File: src/rtl/uart_rx_fifo_gen.sv
// Oversampling UART receiver feeding a first-word fall-through RX FIFO, with
// overrun, break and character-timeout reporting.
module uart_rx_fifo_gen #(
  parameter int FIFO_DEPTH   = 16,
  parameter int OVERSAMPLE   = 16,
  parameter int DIV_WIDTH    = 16,
  parameter int TIMEOUT_BITS = 40
) (
  input  logic                          clock,
  input  logic                          reset,
  input  logic [DIV_WIDTH-1:0]          baudDivisor,
  input  logic                          rxLine,
  input  logic [1:0]                    dataBits,
  input  logic                          parityEnable,
  input  logic                          evenParity,
  input  logic [$clog2(FIFO_DEPTH)-1:0] threshold,
  input  logic                          fifoRe,
  input  logic                          fifoFlush,
  output logic [7:0]                    dataOut,
  output logic                          frameErrorOut,
  output logic                          parityErrorOut,
  output logic                          fifoEmpty,
  output logic                          fifoFull,
  output logic [$clog2(FIFO_DEPTH):0]   nrOfEntries,
  output logic                          overrunError,
  output logic                          breakDetected,
  output logic                          rxAvailable,
  output logic                          timeoutIrq
);

  localparam int AW       = $clog2(FIFO_DEPTH);
  localparam int OS_W     = $clog2(OVERSAMPLE);
  localparam int TO_LIMIT = TIMEOUT_BITS * OVERSAMPLE;
  localparam int TO_W     = $clog2(TO_LIMIT + 1);

  localparam logic [OS_W-1:0] OS_HALF  = OS_W'(OVERSAMPLE / 2 - 1);
  localparam logic [OS_W-1:0] OS_LAST  = OS_W'(OVERSAMPLE - 1);
  localparam logic [AW:0]     FULL_CNT = (AW + 1)'(FIFO_DEPTH);
  localparam logic [TO_W-1:0] TO_MAX   = TO_W'(TO_LIMIT);

  typedef enum logic [2:0] {
    S_IDLE,
    S_START,
    S_DATA,
    S_PARITY,
    S_STOP,
    S_BREAKWAIT
  } state_t;

  logic [DIV_WIDTH-1:0] r_tick_cnt;
  logic                 w_tick;

  logic r_sync1, r_sync2, r_rx_prev, r_fall_pend;
  logic w_rx, w_fall;

  state_t          r_state, w_state_n;
  logic [OS_W-1:0] r_os_cnt, w_os_n;
  logic [2:0]      r_bit_cnt, w_bit_n;
  logic [2:0]      w_last_idx;
  logic            w_latch_cfg;

  logic [7:0] r_data, w_data_n;
  logic       r_par_acc, w_par_n;
  logic       r_all_zero, w_zero_n;
  logic       r_perr, w_perr_n;
  logic [1:0] r_cfg_bits;
  logic       r_cfg_par_en, r_cfg_even;

  logic       w_wr_req, w_brk;
  logic [9:0] w_wr_data;

  logic [9:0]    r_mem [FIFO_DEPTH];
  logic [AW-1:0] r_wptr, r_rptr;
  logic [AW:0]   r_count;
  logic [AW:0]   w_thr;
  logic [9:0]    w_head;
  logic          w_empty, w_full, w_rd, w_wr, w_ovr;

  logic            r_ovr, r_brk;
  logic [TO_W-1:0] r_to_cnt;
  logic            r_to_irq;
  logic            w_to_clr;

  // Baud tick generator: divisor 0 freezes the counter.
  assign w_tick = (baudDivisor != '0) && (r_tick_cnt == '0);

  always_ff @(posedge clock) begin
    if (reset) begin
      r_tick_cnt <= '0;
    end else if (baudDivisor != '0) begin
      if (r_tick_cnt == '0) r_tick_cnt <= baudDivisor - DIV_WIDTH'(1);
      else                  r_tick_cnt <= r_tick_cnt - DIV_WIDTH'(1);
    end
  end

  // Line synchronizer and edge capture; an edge only arms a start while idle.
  assign w_rx   = r_sync2;
  assign w_fall = r_rx_prev & ~r_sync2;

  always_ff @(posedge clock) begin
    if (reset) begin
      r_sync1     <= 1'b1;
      r_sync2     <= 1'b1;
      r_rx_prev   <= 1'b1;
      r_fall_pend <= 1'b0;
    end else begin
      r_sync1   <= rxLine;
      r_sync2   <= r_sync1;
      r_rx_prev <= r_sync2;
      if (r_state != S_IDLE) r_fall_pend <= 1'b0;
      else if (w_tick)       r_fall_pend <= 1'b0;
      else if (w_fall)       r_fall_pend <= 1'b1;
    end
  end

  assign w_last_idx = {1'b0, r_cfg_bits} + 3'd4;

  always_comb begin
    w_state_n   = r_state;
    w_os_n      = r_os_cnt;
    w_bit_n     = r_bit_cnt;
    w_latch_cfg = 1'b0;
    w_data_n    = r_data;
    w_par_n     = r_par_acc;
    w_zero_n    = r_all_zero;
    w_perr_n    = r_perr;
    w_wr_req    = 1'b0;
    w_brk       = 1'b0;
    if (w_tick) begin
      case (r_state)
        S_IDLE: begin
          if ((r_fall_pend || w_fall) && !w_rx) begin
            w_state_n   = S_START;
            w_os_n      = '0;
            w_bit_n     = '0;
            w_latch_cfg = 1'b1;
            w_data_n    = '0;
            w_par_n     = 1'b0;
            w_zero_n    = 1'b1;
            w_perr_n    = 1'b0;
          end
        end
        S_START: begin
          if (r_os_cnt == OS_HALF) begin
            w_os_n    = '0;
            w_state_n = w_rx ? S_IDLE : S_DATA;
          end else begin
            w_os_n = r_os_cnt + OS_W'(1);
          end
        end
        S_DATA: begin
          if (r_os_cnt == OS_LAST) begin
            w_os_n              = '0;
            w_data_n[r_bit_cnt] = w_rx;
            w_par_n             = r_par_acc ^ w_rx;
            w_zero_n            = r_all_zero & ~w_rx;
            if (r_bit_cnt == w_last_idx) w_state_n = r_cfg_par_en ? S_PARITY : S_STOP;
            else                         w_bit_n   = r_bit_cnt + 3'd1;
          end else begin
            w_os_n = r_os_cnt + OS_W'(1);
          end
        end
        S_PARITY: begin
          if (r_os_cnt == OS_LAST) begin
            w_os_n    = '0;
            w_perr_n  = ((r_par_acc ^ w_rx) != ~r_cfg_even);
            w_zero_n  = r_all_zero & ~w_rx;
            w_state_n = S_STOP;
          end else begin
            w_os_n = r_os_cnt + OS_W'(1);
          end
        end
        S_STOP: begin
          if (r_os_cnt == OS_LAST) begin
            w_os_n   = '0;
            w_wr_req = 1'b1;
            if (r_all_zero && !w_rx) begin
              w_brk     = 1'b1;
              w_state_n = S_BREAKWAIT;
            end else begin
              w_state_n = S_IDLE;
            end
          end else begin
            w_os_n = r_os_cnt + OS_W'(1);
          end
        end
        S_BREAKWAIT: begin
          if (w_rx) w_state_n = S_IDLE;
        end
        default: w_state_n = S_IDLE;
      endcase
    end
  end

  always_ff @(posedge clock) begin
    if (reset) begin
      r_state   <= S_IDLE;
      r_os_cnt  <= '0;
      r_bit_cnt <= '0;
    end else begin
      r_state   <= w_state_n;
      r_os_cnt  <= w_os_n;
      r_bit_cnt <= w_bit_n;
    end
  end

  // Character assembly; line format is frozen at the start bit.
  always_ff @(posedge clock) begin
    r_data     <= w_data_n;
    r_par_acc  <= w_par_n;
    r_all_zero <= w_zero_n;
    r_perr     <= w_perr_n;
    if (w_latch_cfg) begin
      r_cfg_bits   <= dataBits;
      r_cfg_par_en <= parityEnable;
      r_cfg_even   <= evenParity;
    end
  end

  assign w_wr_data = {~w_rx, r_perr, r_data};

  // FIFO: flush wins, a read frees room for a same-cycle write when full.
  assign w_empty = (r_count == '0);
  assign w_full  = (r_count == FULL_CNT);
  assign w_rd    = fifoRe & ~w_empty & ~fifoFlush;
  assign w_wr    = w_wr_req & ~fifoFlush & ~reset & (~w_full | w_rd);
  assign w_ovr   = w_wr_req & ~fifoFlush & w_full & ~w_rd;

  always_ff @(posedge clock) begin
    if (reset || fifoFlush) begin
      r_wptr  <= '0;
      r_rptr  <= '0;
      r_count <= '0;
    end else begin
      if (w_wr) r_wptr <= r_wptr + AW'(1);
      if (w_rd) r_rptr <= r_rptr + AW'(1);
      if (w_wr && !w_rd)      r_count <= r_count + (AW + 1)'(1);
      else if (w_rd && !w_wr) r_count <= r_count - (AW + 1)'(1);
    end
  end

  always_ff @(posedge clock) begin
    if (w_wr) r_mem[r_wptr] <= w_wr_data;
  end

  always_ff @(posedge clock) begin
    if (reset) begin
      r_ovr <= 1'b0;
      r_brk <= 1'b0;
    end else begin
      r_ovr <= w_ovr;
      r_brk <= w_brk;
    end
  end

  // Character timeout: only idle-line ticks with data waiting are counted.
  assign w_to_clr = w_wr_req | w_rd | fifoFlush | w_empty;

  always_ff @(posedge clock) begin
    if (reset || w_to_clr) begin
      r_to_cnt <= '0;
      r_to_irq <= 1'b0;
    end else if (w_tick && (r_state == S_IDLE) && (r_to_cnt != TO_MAX)) begin
      r_to_cnt <= r_to_cnt + TO_W'(1);
      if (r_to_cnt == TO_MAX - TO_W'(1)) r_to_irq <= 1'b1;
    end
  end

  assign w_head         = r_mem[r_rptr];
  assign w_thr          = (threshold == '0) ? (AW + 1)'(1) : {1'b0, threshold};
  assign dataOut        = w_empty ? 8'h00 : w_head[7:0];
  assign parityErrorOut = ~w_empty & w_head[8];
  assign frameErrorOut  = ~w_empty & w_head[9];
  assign fifoEmpty      = w_empty;
  assign fifoFull       = w_full;
  assign nrOfEntries    = r_count;
  assign rxAvailable    = (r_count >= w_thr);
  assign overrunError   = r_ovr;
  assign breakDetected  = r_brk;
  assign timeoutIrq     = r_to_irq;

endmodule

File: config.mk
export PLATFORM = ihp-sg13g2
export DESIGN_NAME = uart_rx_fifo_gen
export DESIGN_NICKNAME = d
export VERILOG_FILES = /design/src/rtl/uart_rx_fifo_gen.sv
export SDC_FILE = /design/constraint.sdc
export NUM_CORES = 1
export LEC_CHECK = 0
export ABC_AREA = 0
export BUFFER_PORTS_ARGS = -buffer_cell sg13g2_buf_4
export CORE_MARGIN = 20
export CORE_UTILIZATION = 65
export CTS_BUF_LIST = sg13g2_buf_2
export DETAILED_ROUTE_END_ITERATION = 10
export PLACE_DENSITY_LB_ADDON = 0.2
export SKIP_CTS_REPAIR_TIMING = 1
export SYNTH_ARGS = -nofsm -noshare
export SYNTH_HDL_FRONTEND = slang
export SYNTH_SLANG_ARGS = --single-unit
File: constraint.sdc
create_clock -name clock -period 4.3 [get_ports clock]
set_clock_uncertainty 0.05 [all_clocks]
set_input_delay 0.43 -clock clock [delete_from_list [all_inputs] [get_ports clock]]
set_output_delay 0.43 -clock clock [all_outputs]
set_load 0.005 [all_outputs]
# == Yosys cells after proc, flatten, opt, wreduce, memory -nomap -nowiden ==
# Memory sizes are Yosys's and may differ from the RTL's. A register that Yosys moved wholly into a read port is not among the register bits.
# Index checks and enable logic that the tools add are counted.
# classes
add_sub_neg,10
order_cmp,3
n_eq_ne,21
muxes,49
bitwise,26
n_reduce_logical,36
# op_table
op,n
$mux W3,12
$sub A16 B1 Y16 const B,2
$mux W4,6
$mux W8,3
$pmux W3 S6,1
$logic_not A16 Y1,1
$mux W16,1
$ne A2 B2 Y1 const B,8
$pmux W8 S2,1
$reduce_bool A16 Y1,1
$mux W1,15
$add A4 B1 Y4 const B,3
$pmux W4 S3,1
$reduce_and A4 Y1,3
$and A1 B1 Y1,11
$add A10 B1 Y10 const B,1
$eq A10 B10 Y1 const B,1
$mux W5,2
$ne A10 B10 Y1 const B,1
$not A1 Y1,10
$bwmux W8,1
$logic_and A1 B1 Y1,8
$reduce_and A8 Y1,1
$reduce_bool A2 Y1,4
34 further kinds,47
# word_totals
register_bits,71
mem_bits_rw,160
in_bits,29
output_inout_bits,21
wordCells,168
memories,1
# mem_list
name,depth,width,read_ports,rd_clocked_by_memory_dff,write_ports,line_no,source
r_mem,16,10,1,1,1,72,logic [9:0] r_mem [FIFO_DEPTH];

# == Depth between registers and ports, before layout ==
# Gate-level depths: netlist of the first run.
# depth
depth_word,11
mapped_depth,11
ltp_nobuf,6

# == Worst setup path before layout of the first run ==
# Ideal clock, no wire load.
# synth_path
path_kind,input port to flip-flop
startpoint,input port baudDivisor[7]
endpoint,register r_to_cnt[1]
setup_time_ps,121
t_arrival_ps,1532
required_time_ps,4129
setup_slack_ps,2597
path_stages,9
n_path_buf,3
path_cell_list,nor3_1 > and4_1 > buf_1 > a21o_1 > buf_2 > or2_1 > nand3b_1 > buf_2 > nor2_1
# synth_via
elab_chain_cells,7
word_cells_on_any_way,9
cone_classes,mux (1); bitwise (3); reduce/logical (5)
# synth_lines
element,line_no,source
start: declaration,11,"input logic [DIV_WIDTH-1:0] baudDivisor,"
$reduce_bool A16 Y1 (*),85,assign w_tick = (baudDivisor != '0) && (r_tick_cnt == '0);
$logic_and A1 B1 Y1 (*),85,
$mux W1,129,if (w_tick) begin
$or A1 B1 Y1 (3 in series),257,assign w_to_clr = w_wr_req | w_rd | fifoFlush | w_empty;
$logic_or A1 B1 Y1,260,if (reset || w_to_clr) begin
end signal: assignment,264,r_to_cnt <= r_to_cnt + TO_W'(1);
end: declaration,80,logic [TO_W-1:0] r_to_cnt;
# Every way passes the cells marked *; elsewhere a longest branch is shown, timed or not.
# A chain may end at the register's enable or synchronous reset.

==> results of run 1 <==
[cell type report]
class / instances / area, µm²
inverters: 26 / 142
fillers: 1412 / 8570
clock inverters: 26 / 149
multi-input cells: 686 / 9480
clock buffers: 65 / 590
repair buffers: 130 / 1300
tie cells: 235 / 1710
flip-flops and latches: 235 / 11500
[worst max-delay path, cell delays in order, from the launching register on]
cell and delay (ps):
dfrbpq_1 290, buf_1 230, buf_1 280, buf_1 300
mux4_1 210, mux4_1 200, nor2b_1 80, buf_4 90
[registers in the layout (all words and copies together), names as in the netlist, 2 cells and up, named ones only]
signal / flops
r_cfg_bits: 2
nrOfEntries: 5
r_state: 3
r_os_cnt: 4
r_tick_cnt: 16
r_bit_cnt: 3
r_mem: 160
r_data: 8
r_wptr: 4
r_rptr: 4
r_to_cnt: 10
[worst paths after layout]
path,startpoint,end,slack (ps),depth (start not counted)
min,reset,r_tick_cnt[13],80,2
max,flip-flop,dataOut[2],1710,7
min reg2reg,timeoutIrq,timeoutIrq,250,2
max reg2reg,r_os_cnt[0],r_mem[9][3],1770,7
[power breakdown]
part / internal [mW] / switching (mW) / total, mW
registers: 3.02 / 0.0393 / 3.06
logic: 0.155 / 0.235 / 0.390
clock network: 0.315 / 0.525 / 0.840
[metrics by stage]
step | worst slack [ps] | instance area (µm²)
3_5_place_dp | 1780 | 24100
2_1_floorplan | 2600 | 23800
6_report | 1710 | 24900
3_3_place_gp | 1770 | 24100
5_1_grt | 1520 | 24900
4_1_cts | 1690 | 24900
[layer usage]
metal | GRT usage (%) | vias to the layer above | routed length (µm) | part of all wire (%)
Metal5 | 0 | - | 58 | 0.15
Metal4 | 0.199 | 9 | 1130 | 3.0
Metal2 | 25.7 | 3926 | 20700 | 55
Metal3 | 15.2 | 238 | 16000 | 42
Metal1 | - | 4435 | - | -
[cell usage after synthesis]
| cell | number | area [µm²] |
|---|---|---|
| nor2_1 | 78 | 566 |
| nand2_2 | 2 | 21.8 |
| nor2_2 | 4 | 43.5 |
| nor4_2 | 2 | 43.5 |
| nand2b_1 | 14 | 127 |
| xor2_1 | 8 | 116 |
| a21oi_1 | 42 | 381 |
| nor3_1 | 27 | 245 |
| nand2_1 | 41 | 298 |
| o21ai_1 | 57 | 517 |
| a21oi_2 | 1 | 14.5 |
| nand3b_1 | 6 | 76.2 |
| or3_1 | 1 | 12.7 |
| or4_1 | 13 | 189 |
| or2_1 | 14 | 127 |
| a221oi_1 | 15 | 218 |
| and4_1 | 6 | 87.1 |
| buf_8 | 4 | 94.3 |
| nand4_1 | 20 | 218 |
| dfrbpq_1 | 235 | 11500 |
| nor3_2 | 3 | 49.0 |
| mux2_1 | 176 | 3190 |
| and2_1 | 14 | 127 |
| nand3_1 | 25 | 227 |
| nor2b_1 | 16 | 145 |
| nor4_1 | 16 | 174 |
| a21o_1 | 10 | 127 |
| buf_2 | 22 | 200 |
| buf_4 | 14 | 203 |
| tiehi | 1 | 7.26 |
| and3_1 | 5 | 63.5 |
| inv_1 | 26 | 142 |
| a22oi_1 | 8 | 86.8 |
| nor2b_2 | 1 | 12.7 |
| buf_1 | 68 | 494 |
| mux4_1 | 46 | 1750 |
| xnor2_1 | 15 | 218 |
[cells by family after synthesis]
family,after synthesis,synth area share [%]
AOI/OAI and AO/OA,133,6.07
xor gates and xnor gates,23,1.51
buffers and inverters,134,5.12
DFF,235,52.0
muxes,222,22.4
other,1,0.0328
and+or+nand+nor,308,12.9
==> impl_metrics.sql, run 1 <==
INSERT INTO impl_metrics (metric_group, metric, value, unit) VALUES
('grt', 'pin_count_of_the_biggest_net_entering_global_routing', '9', ''),
('clock_tree', 'path_clk_slew', '60', 'ps'),
('synth', 'synthesis.yosys.warnings', '1', ''),
('synth', 'netlist_instances', '1056', ''),
('grt', 'grt_pass1_wl', '60400', 'µm'),
('worst_setup_path', 'crit_type', 'flip-flop to primary output', ''),
('clock_tree', 'ctsRootBufferMaster', 'buf_2', ''),
('timing', 'rsz0062_at_grt', 'false', ''),
('grt', 'antenna_found_initial', '0', ''),
('cells_and_area', 'num_antenna_cells', '0', ''),
('cells_and_area', 'final_standard_cell_utilization_of_the_core', '74.4', '%'),
('worst_setup_path', 'worst-endpoint-required', '3820', 'ps'),
('clock_tree', 'htree_depth', '3', ''),
('timing', 'tightest_slew', '789', 'ps'),
('run', 'maxCapViolCount', '0', ''),
('synth', 'netlist-cell-type-count', '37', ''),
('floorplan', 'io_pins', '50', ''),
('cells_and_area', 'final_standard_cell_count_with_taps_included_and_fillers_excluded', '1403', ''),
('placed_design', 'finalWeightedCongestion', '0.515', ''),
('clock_tree', 'clockBufferDepth', '3', ''),
('grt', 'total_routing_resource_utilization_after_global_routing', '9.98', '%'),
('status', 'status', 'finished clean', ''),
('placed_design', 'io_buffer_count', '49', ''),
('clock_tree', 'worst_skew_pair.late_latency', '450', 'ps'),
('route', 'drt_first_iter_violations', '489', ''),
('hold_path', 'hold_path_class', 'input pin to flip-flop', ''),
('timing', 'fanout_violations', '0', ''),
('placed_design', 'placedCellCount', '1312', ''),
('route', 'routed_wire_length_per_instance', '27.0', 'µm'),
('route', 'antenna_violating_nets_post_route', '0', ''),
('timing', 'hold-worst-slack', '83.1', 'ps'),
('worst_setup_path', 'critPathLaunchType', 'flip-flop', ''),
('worst_setup_path', 'cp-end-kind', 'primary output', ''),
('timing', 'setup-tns-final', '0', 'ps'),
('worst_setup_path', 'worstPathArrival', '2110', 'ps'),
('route', 'drc', '0', ''),
('timing', 'layout_min_cycle_time', '2590', 'ps'),
('placed_design', 'post-dp-hpwl', '28200', 'µm'),
('grt', 'number_of_global_route_vias_before_repair', '9037', ''),
('cells_and_area', 'nets', '1405', ''),
('timing', 'final-max-slew-violation-count', '0', ''),
('cells_and_area', 'final_cell_mix', 'dfrbpq_1 (235), tiehi (235), mux2_1 (176)', ''),
('route', 'totalWireLength', '37900', 'µm'),
('grt', 'globalRoute.totalOverflow', '0', ''),
('timing', 'fmax', '0.386', 'GHz'),
('floorplan', 'tapCellCount', '0', ''),
('timing', 'finalSetupViolCount', '0', ''),
('timing', 'timing.slew.headroom', '68.5', '%'),
('clock_tree', 'tritoncts_num_sinks', '235', ''),
('clock_tree', 'cts_tree', 'built', ''),
('power_and_ir_drop', 'post-layout-total-power', '4.29', 'mW'),
('timing', 'finalHoldViolations', '0', ''),
('cells_and_area', 'layout-drive-gt1-share', '9.34', '%'),
('floorplan', 'fp.coreArea', '33400', 'µm²'),
('route', 'detailedRoute.firstPassIterationCount', '5', ''),
('route', 'routed-via-count', '8608', ''),
('synth', 'synth.ff_latch_count', '235', ''),
('timing', 'finalCritPeriodShare', '60.3', '%'),
('power_and_ir_drop', 'leakagePower', '662', 'nW'),
('power_and_ir_drop', 'ir_drop', '2.67', 'mV'),
('clock_tree', 'num_cts_buffers', '62', ''),
('synth', 'synth_area', '22100', 'µm²'),
('route', 'vias_per_cell', '6.14', ''),
('synth', 'synth.yosys.seq_area_share', '52.0', '%'),
('floorplan', 'die_h', '225', 'µm'),
('floorplan', 'die-width', '225', 'µm'),
('floorplan', 'die_area', '50400', 'µm²'),
('floorplan', 'placement_rows', '48', ''),
('synth', 'syn_avg_cell_area', '21.0', 'µm²'),
('floorplan', 'floorplan.initialDensity', '66.2', '%'),
('worst_setup_path', 'worstPathMaxFanout', '8', ''),
('power_and_ir_drop', 'p_per_area', '172', 'nW/µm²'),
('cells_and_area', 'area.growth.synth_to_final', '12.4', '%');
No activity file was read; power rests on OpenSTA's default activity.
==> run 2: changes to the inputs <==
Settings changed: CORE_UTILIZATION 65 to 56.
Clock period 4.3 ns to 2.21 ns, I/O delays scaled along.
==> impl_metrics.sql, run 2 (synthesis results as in run 1) <==
INSERT INTO impl_metrics (metric_group, metric, value, unit) VALUES
('status', 'status', 'finished clean', ''),
('route', 'antenna_violating_nets_post_route', '0', ''),
('worst_setup_path', 'timing.critical_path.slowest_stage_cell', 'dfrbpq_1', ''),
('grt', 'globalRoute.totalOverflow', '0', ''),
('grt', 'groute.layer.metal2.usage', '21.5', '%'),
('clock_tree', 'tritoncts_num_sinks', '235', ''),
('cells_and_area', 'nets', '1444', ''),
('floorplan', 'io_pins', '50', ''),
('grt', 'metal3_usage', '14.3', '%'),
('timing', 'timing.slew.headroom', '82.7', '%'),
('clock_tree', 'ctsRootBufferMaster', 'buf_2', ''),
('clock_tree', 'cts_tree', 'built', ''),
('placed_design', 'io_buffer_count', '49', ''),
('route', 'routed_wire_length_per_instance', '26.2', 'µm'),
('hold_path', 'hold_path_class', 'input pin to flip-flop', ''),
('timing', 'tightest_slew', '433', 'ps'),
('timing', 'finalSetupViolCount', '0', ''),
('worst_setup_path', 'critical-path-max-stage-delay', '260', 'ps'),
('timing', 'finalCritPeriodShare', '92.3', '%'),
('worst_setup_path', 'worst-endpoint-required', '2490', 'ps'),
('worst_setup_path', 'worstPathMaxFanout', '8', ''),
('cells_and_area', 'number_of_flip_flops_in_the_largest_register', '160', ''),
('worst_setup_path', 'timing.critical_path.max_delay_family', 'simple AND/OR/NAND/NOR gates', ''),
('grt', 'pin_count_of_the_biggest_net_entering_global_routing', '9', ''),
('cells_and_area', 'mostFrequentLayoutCell', 'tiehi', ''),
('timing', 'setup-tns-final', '0', 'ps'),
('cells_and_area', 'largest_register', 'r_mem', ''),
('timing', 'layout_min_cycle_time', '2040', 'ps'),
('grt', 'antenna_found_initial', '1', ''),
('worst_setup_path', 'cp-end-kind', 'flip-flop', ''),
('grt', 'global_route.peak_usage_layer', 'Metal2', ''),
('floorplan', 'floorplan.initialDensity', '57.9', '%'),
('route', 'detailedRoute.firstPassIterationCount', '4', ''),
('floorplan', 'fp.coreArea', '38200', 'µm²'),
('floorplan', 'placement_rows', '51', ''),
('worst_setup_path', 'critPathLaunchType', 'flip-flop', ''),
('worst_setup_path', 'cp.buffers_inverters', '2', ''),
('power_and_ir_drop', 'post-layout-total-power', '8.41', 'mW'),
('clock_tree', 'htree_depth', '3', ''),
('floorplan', 'tapCellCount', '0', ''),
('route', 'vias_per_cell', '5.91', ''),
('timing', 'final-max-slew-violation-count', '0', ''),
('cells_and_area', 'layout-drive-gt1-share', '10.9', '%'),
('clock_tree', 'path_clk_slew', '70', 'ps'),
('power_and_ir_drop', 'ir_drop', '5.11', 'mV'),
('floorplan', 'die-width', '239', 'µm'),
('route', 'routed-via-count', '8511', ''),
('power_and_ir_drop', 'p_per_area', '329', 'nW/µm²'),
('worst_setup_path', 'worstPathArrival', '2320', 'ps'),
('grt', 'grt_pass1_wl', '60400', 'µm'),
('timing', 'rsz0062_at_grt', 'false', ''),
('power_and_ir_drop', 'leakagePower', '925', 'nW'),
('route', 'totalWireLength', '37700', 'µm'),
('grt', 'use_metal4', '0', '%'),
('worst_setup_path', 'cp_cell_sequence', 'and4_1 > nand3_1 > buf_1 > nor3_2 > and4_1 > nand3_1 > buf_1 > mux2_1', ''),
('floorplan', 'die_area', '57000', 'µm²'),
('cells_and_area', 'num_antenna_cells', '0', ''),
('clock_tree', 'clockBufferDepth', '3', ''),
('timing', 'fmax', '0.490', 'GHz'),
('clock_tree', 'num_cts_buffers', '64', ''),
('cells_and_area', 'largest_registers', 'r_mem (160), r_tick_cnt (16), r_to_cnt (10)', ''),
('route', 'drt_first_iter_violations', '423', ''),
('route', 'drc', '0', ''),
('floorplan', 'die_h', '239', 'µm'),
('timing', 'fanout_violations', '0', ''),
('cells_and_area', 'area.growth.synth_to_final', '15.4', '%'),
('placed_design', 'finalWeightedCongestion', '0.517', ''),
('cells_and_area', 'final_cell_mix', 'tiehi (235), dfrbpq_1 (233), mux2_1 (176)', ''),
('run', 'maxCapViolCount', '0', ''),
('clock_tree', 'worst_skew_pair.late_latency', '470', 'ps'),
('grt', 'number_of_global_route_vias_before_repair', '9127', ''),
('grt', 'total_routing_resource_utilization_after_global_routing', '8.78', '%'),
('placed_design', 'post-dp-hpwl', '28400', 'µm'),
('timing', 'finalHoldViolations', '0', ''),
('worst_setup_path', 'crit_type', 'flip-flop to flip-flop', '');
## run 2: cell types whose count changed in the layout (fill, tap and decap cells not counted)
cell           delta
buf_1             -6
buf_2            +10
buf_4             +3
buf_8            +10
dfrbpq_1          -2
dfrbpq_2          +2
dlygate4sd3_1    +20
inv_4             +1
## run 2: power by group
group	internal (mW)	switching (mW)
Combinational	0.327	0.460
Clock	0.617	1.06
Sequential	5.87	0.0752
## run 2: area by class of cell
type	count	area, µm²
Fill cell	1782	12700
Sequential cell	235	11500
Multi-Input combinational cell	686	9480
Timing Repair Buffer	167	1950
Tie cell	235	1710
Clock buffer	65	590
Clock inverter	27	160
Inverter	26	142
## run 2: routing by layer
layer	routed length [µm]	part of all wire (%)	vias up
Metal2	20300	54	3856
Metal4	699	1.9	2
Metal3	16700	44	135
Metal5	14	0.037	-
Metal1	-	-	4518
## run 2: path summary, 6_finish.rpt
path / startpoint / to / slack (ps) / depth (start not counted)
setup / recovery: r_os_cnt[0] / r_mem[8][1] / 170 / 8
hold / removal: baudDivisor[9] / r_tick_cnt[9] / 60 / 4
setup reg to reg: r_os_cnt[0] / r_mem[8][1] / 170 / 8
hold reg to reg: timeoutIrq / timeoutIrq / 240 / 2
## run 2: per-stage QoR
stage	cell area [µm²]	util [%]	setup WS, ps	hold slack, ps	instances
2_1_floorplan	23800	-	560	216	1290
6_report	25500	66.8	171	62.9	1441
3_5_place_dp	24500	64.0	225	225	1329
3_3_place_gp	24500	64.0	270	218	1329
5_1_grt	25500	66.8	24.0	5.57	1441
4_1_cts	25200	65.9	62.8	-148	1421
## run 2: worst min-delay path, delay by kind of cell
family          cells  cell delay [ps]
compound gates      3              230
buf+inv             1               70
==> run 3: changes to the inputs <==
Settings changed: PLACE_DENSITY_LB_ADDON 0.2 to 0.12.
==> impl_metrics.sql, run 3 (synthesis results as in run 1) <==
INSERT INTO impl_metrics (metric_group, metric, value, unit) VALUES
('status', 'status', 'finished clean', ''),
('power_and_ir_drop', 'internal_power', '6.82', 'mW'),
('floorplan', 'tapCellCount', '0', ''),
('timing', 'timing.slew.headroom', '83.6', '%'),
('worst_setup_path', 'worst-endpoint-required', '1940', 'ps'),
('floorplan', 'die_h', '239', 'µm'),
('worst_setup_path', 'critPathLaunchType', 'flip-flop', ''),
('floorplan', 'fp.coreArea', '38200', 'µm²'),
('cells_and_area', 'number_of_flip_flops_in_the_largest_register', '160', ''),
('route', 'totalWireLength', '38200', 'µm'),
('timing', 'finalSetupViolCount', '0', ''),
('timing', 'finalHoldViolations', '0', ''),
('run', 'maxCapViolCount', '0', ''),
('worst_setup_path', 'worstSetupEndpoint', 'frameErrorOut', ''),
('clock_tree', 'ctsRootBufferMaster', 'buf_2', ''),
('floorplan', 'placement_rows', '51', ''),
('cells_and_area', 'mostFrequentLayoutCell', 'tiehi', ''),
('grt', 'number_of_global_route_vias_before_repair', '8934', ''),
('grt', 'antenna_found_initial', '1', ''),
('cells_and_area', 'num_antenna_cells', '0', ''),
('power_and_ir_drop', 'power.switching_fraction', '18.8', '%'),
('worst_setup_path', 'regToRegStartpoint', 'r_tick_cnt[0]', ''),
('power_and_ir_drop', 'power_switching', '1.58', 'mW'),
('worst_setup_path', 'reg2regPathDepth', '10', ''),
('timing', 'setup-tns-final', '0', 'ps'),
('cells_and_area', 'layout-drive-gt1-share', '10.2', '%'),
('timing', 'fmax', '0.500', 'GHz'),
('clock_tree', 'clockBufferDepth', '3', ''),
('power_and_ir_drop', 'seq_power_share', '70.7', '%'),
('cells_and_area', 'final_standard_cell_count_with_taps_included_and_fillers_excluded', '1455', ''),
('cells_and_area', 'area.growth.synth_to_final', '15.2', '%'),
('placed_design', 'placedCellCount', '1337', ''),
('power_and_ir_drop', 'p_per_area', '330', 'nW/µm²'),
('floorplan', 'die_area', '57000', 'µm²'),
('cells_and_area', 'final_cell_mix', 'tiehi (235), dfrbpq_1 (233), mux2_1 (176)', ''),
('clock_tree', 'num_cts_buffers', '65', ''),
('floorplan', 'die-width', '239', 'µm'),
('worst_setup_path', 'r2r-end', 'r_tick_cnt[13]', ''),
('worst_setup_path', 'worstPathArrival', '1730', 'ps'),
('timing', 'fanout_violations', '0', ''),
('route', 'detailedRoute.firstPassIterationCount', '4', ''),
('timing', 'layout_min_cycle_time', '2000', 'ps'),
('timing', 'finalCritPeriodShare', '90.5', '%'),
('route', 'routed-via-count', '8483', ''),
('grt', 'total_routing_resource_utilization_after_global_routing', '8.78', '%'),
('cells_and_area', 'largest_register', 'r_mem', ''),
('power_and_ir_drop', 'comb_power_share', '9.4', '%'),
('timing', 'tightest_slew', '410', 'ps'),
('grt', 'globalRoute.totalOverflow', '0', ''),
('hold_path', 'hold_path_class', 'input pin to flip-flop', ''),
('worst_setup_path', 'cp-end-kind', 'primary output', ''),
('cells_and_area', 'nets', '1452', ''),
('route', 'antenna_violating_nets_post_route', '0', ''),
('power_and_ir_drop', 'ir_drop', '9.41', 'mV'),
('route', 'drc', '0', ''),
('floorplan', 'io_pins', '50', ''),
('cells_and_area', 'n_fill_cell', '1815', ''),
('placed_design', 'finalWeightedCongestion', '0.520', ''),
('route', 'routed_wire_length_per_instance', '26.3', 'µm'),
('clock_tree', 'worst_skew_pair.late_latency', '440', 'ps'),
('power_and_ir_drop', 'leakagePower', '921', 'nW'),
('placed_design', 'io_buffer_count', '49', ''),
('worst_setup_path', 'reg2reg_slack', '260', 'ps'),
('worst_setup_path', 'worstPathMaxFanout', '8', ''),
('clock_tree', 'cts_tree', 'built', ''),
('route', 'drt_first_iter_violations', '403', ''),
('clock_tree', 'path_clk_slew', '60', 'ps'),
('cells_and_area', 'largest_registers', 'r_mem (160), r_tick_cnt (16), r_to_cnt (10)', ''),
('timing', 'final-max-slew-violation-count', '0', ''),
('grt', 'pin_count_of_the_biggest_net_entering_global_routing', '9', ''),
('grt', 'grt_pass1_wl', '60200', 'µm'),
('power_and_ir_drop', 'p_clk_share', '19.9', '%'),
('placed_design', 'post-dp-hpwl', '28800', 'µm'),
('clock_tree', 'tritoncts_num_sinks', '235', ''),
('floorplan', 'floorplan.initialDensity', '57.9', '%'),
('worst_setup_path', 'crit_type', 'flip-flop to primary output', ''),
('timing', 'rsz0062_at_grt', 'false', ''),
('clock_tree', 'htree_depth', '3', ''),
('route', 'vias_per_cell', '5.83', '');
## run 3: worst min-delay path by stage
stage                         start             end  slack (ps)  cells past startpoint
after detailed placement    r_sync1         r_sync2         230                      1
after CTS                    rxLine         r_sync1        -110                      2
final                         reset  r_tick_cnt[10]          80                      3
after global placement      r_sync1         r_sync2         220                      1
after global routing      fifoFlush  nrOfEntries[0]          30                      3
after floorplan             r_sync1         r_sync2         220                      1
## run 3: power groups by stage
stage / sequential [mW] / combinational, mW / clock [mW]
finish: 5.94 / 0.788 / 1.67
global route: 5.94 / 0.882 / 1.87
CTS: 5.94 / 0.749 / 1.68
detailed placement: 6.04 / 0.743 / 0
global placement: 6.04 / 0.735 / 0
floorplan: 6.00 / 0.636 / 0
## run 3: metrics by stage
step           power (mW)  util [%]  setup slack (ps)  hold slack [ps]  cell area [µm²]
6_report             8.40      66.7               211             84.4            25500
5_1_grt              8.70      66.7              22.5             26.3            25500
4_1_cts              8.37      65.9               106             -113            25200
3_5_place_dp         6.78      63.8               168              225            24400
3_3_place_gp         6.77      63.8               230              222            24400
2_1_floorplan        6.64         -               560              216            23800
## run 3: per-layer routing
| metal | vias to the layer above | track usage (%) | routed length [µm] |
|---|---|---|---|
| Metal5 | - | 0 | 14 |
| Metal2 | 3819 | 21.7 | 20800 |
| Metal3 | 127 | 14.2 | 16800 |
| Metal1 | 4535 | - | - |
| Metal4 | 2 | 0.0379 | 651 |
## run 3: final cells by class
class / count / area [µm²] / share of cell area, %
Sequential cell: 235 / 11500 / 45.2
Multi-Input combinational cell: 686 / 9480 / 37.2
Timing Repair Buffer: 174 / 1870 / 7.33
Tie cell: 235 / 1710 / 6.69
Clock buffer: 65 / 590 / 2.31
Clock inverter: 34 / 192 / 0.755
Inverter: 26 / 142 / 0.555
## run 3: critical path, stage by stage (launching register included)
cell and delay (ps):
dfrbpq_1 320, buf_2 220, buf_8 140, mux4_1 100
mux2_1 170, nor2_1 60, a221oi_1 130, buf_4 150
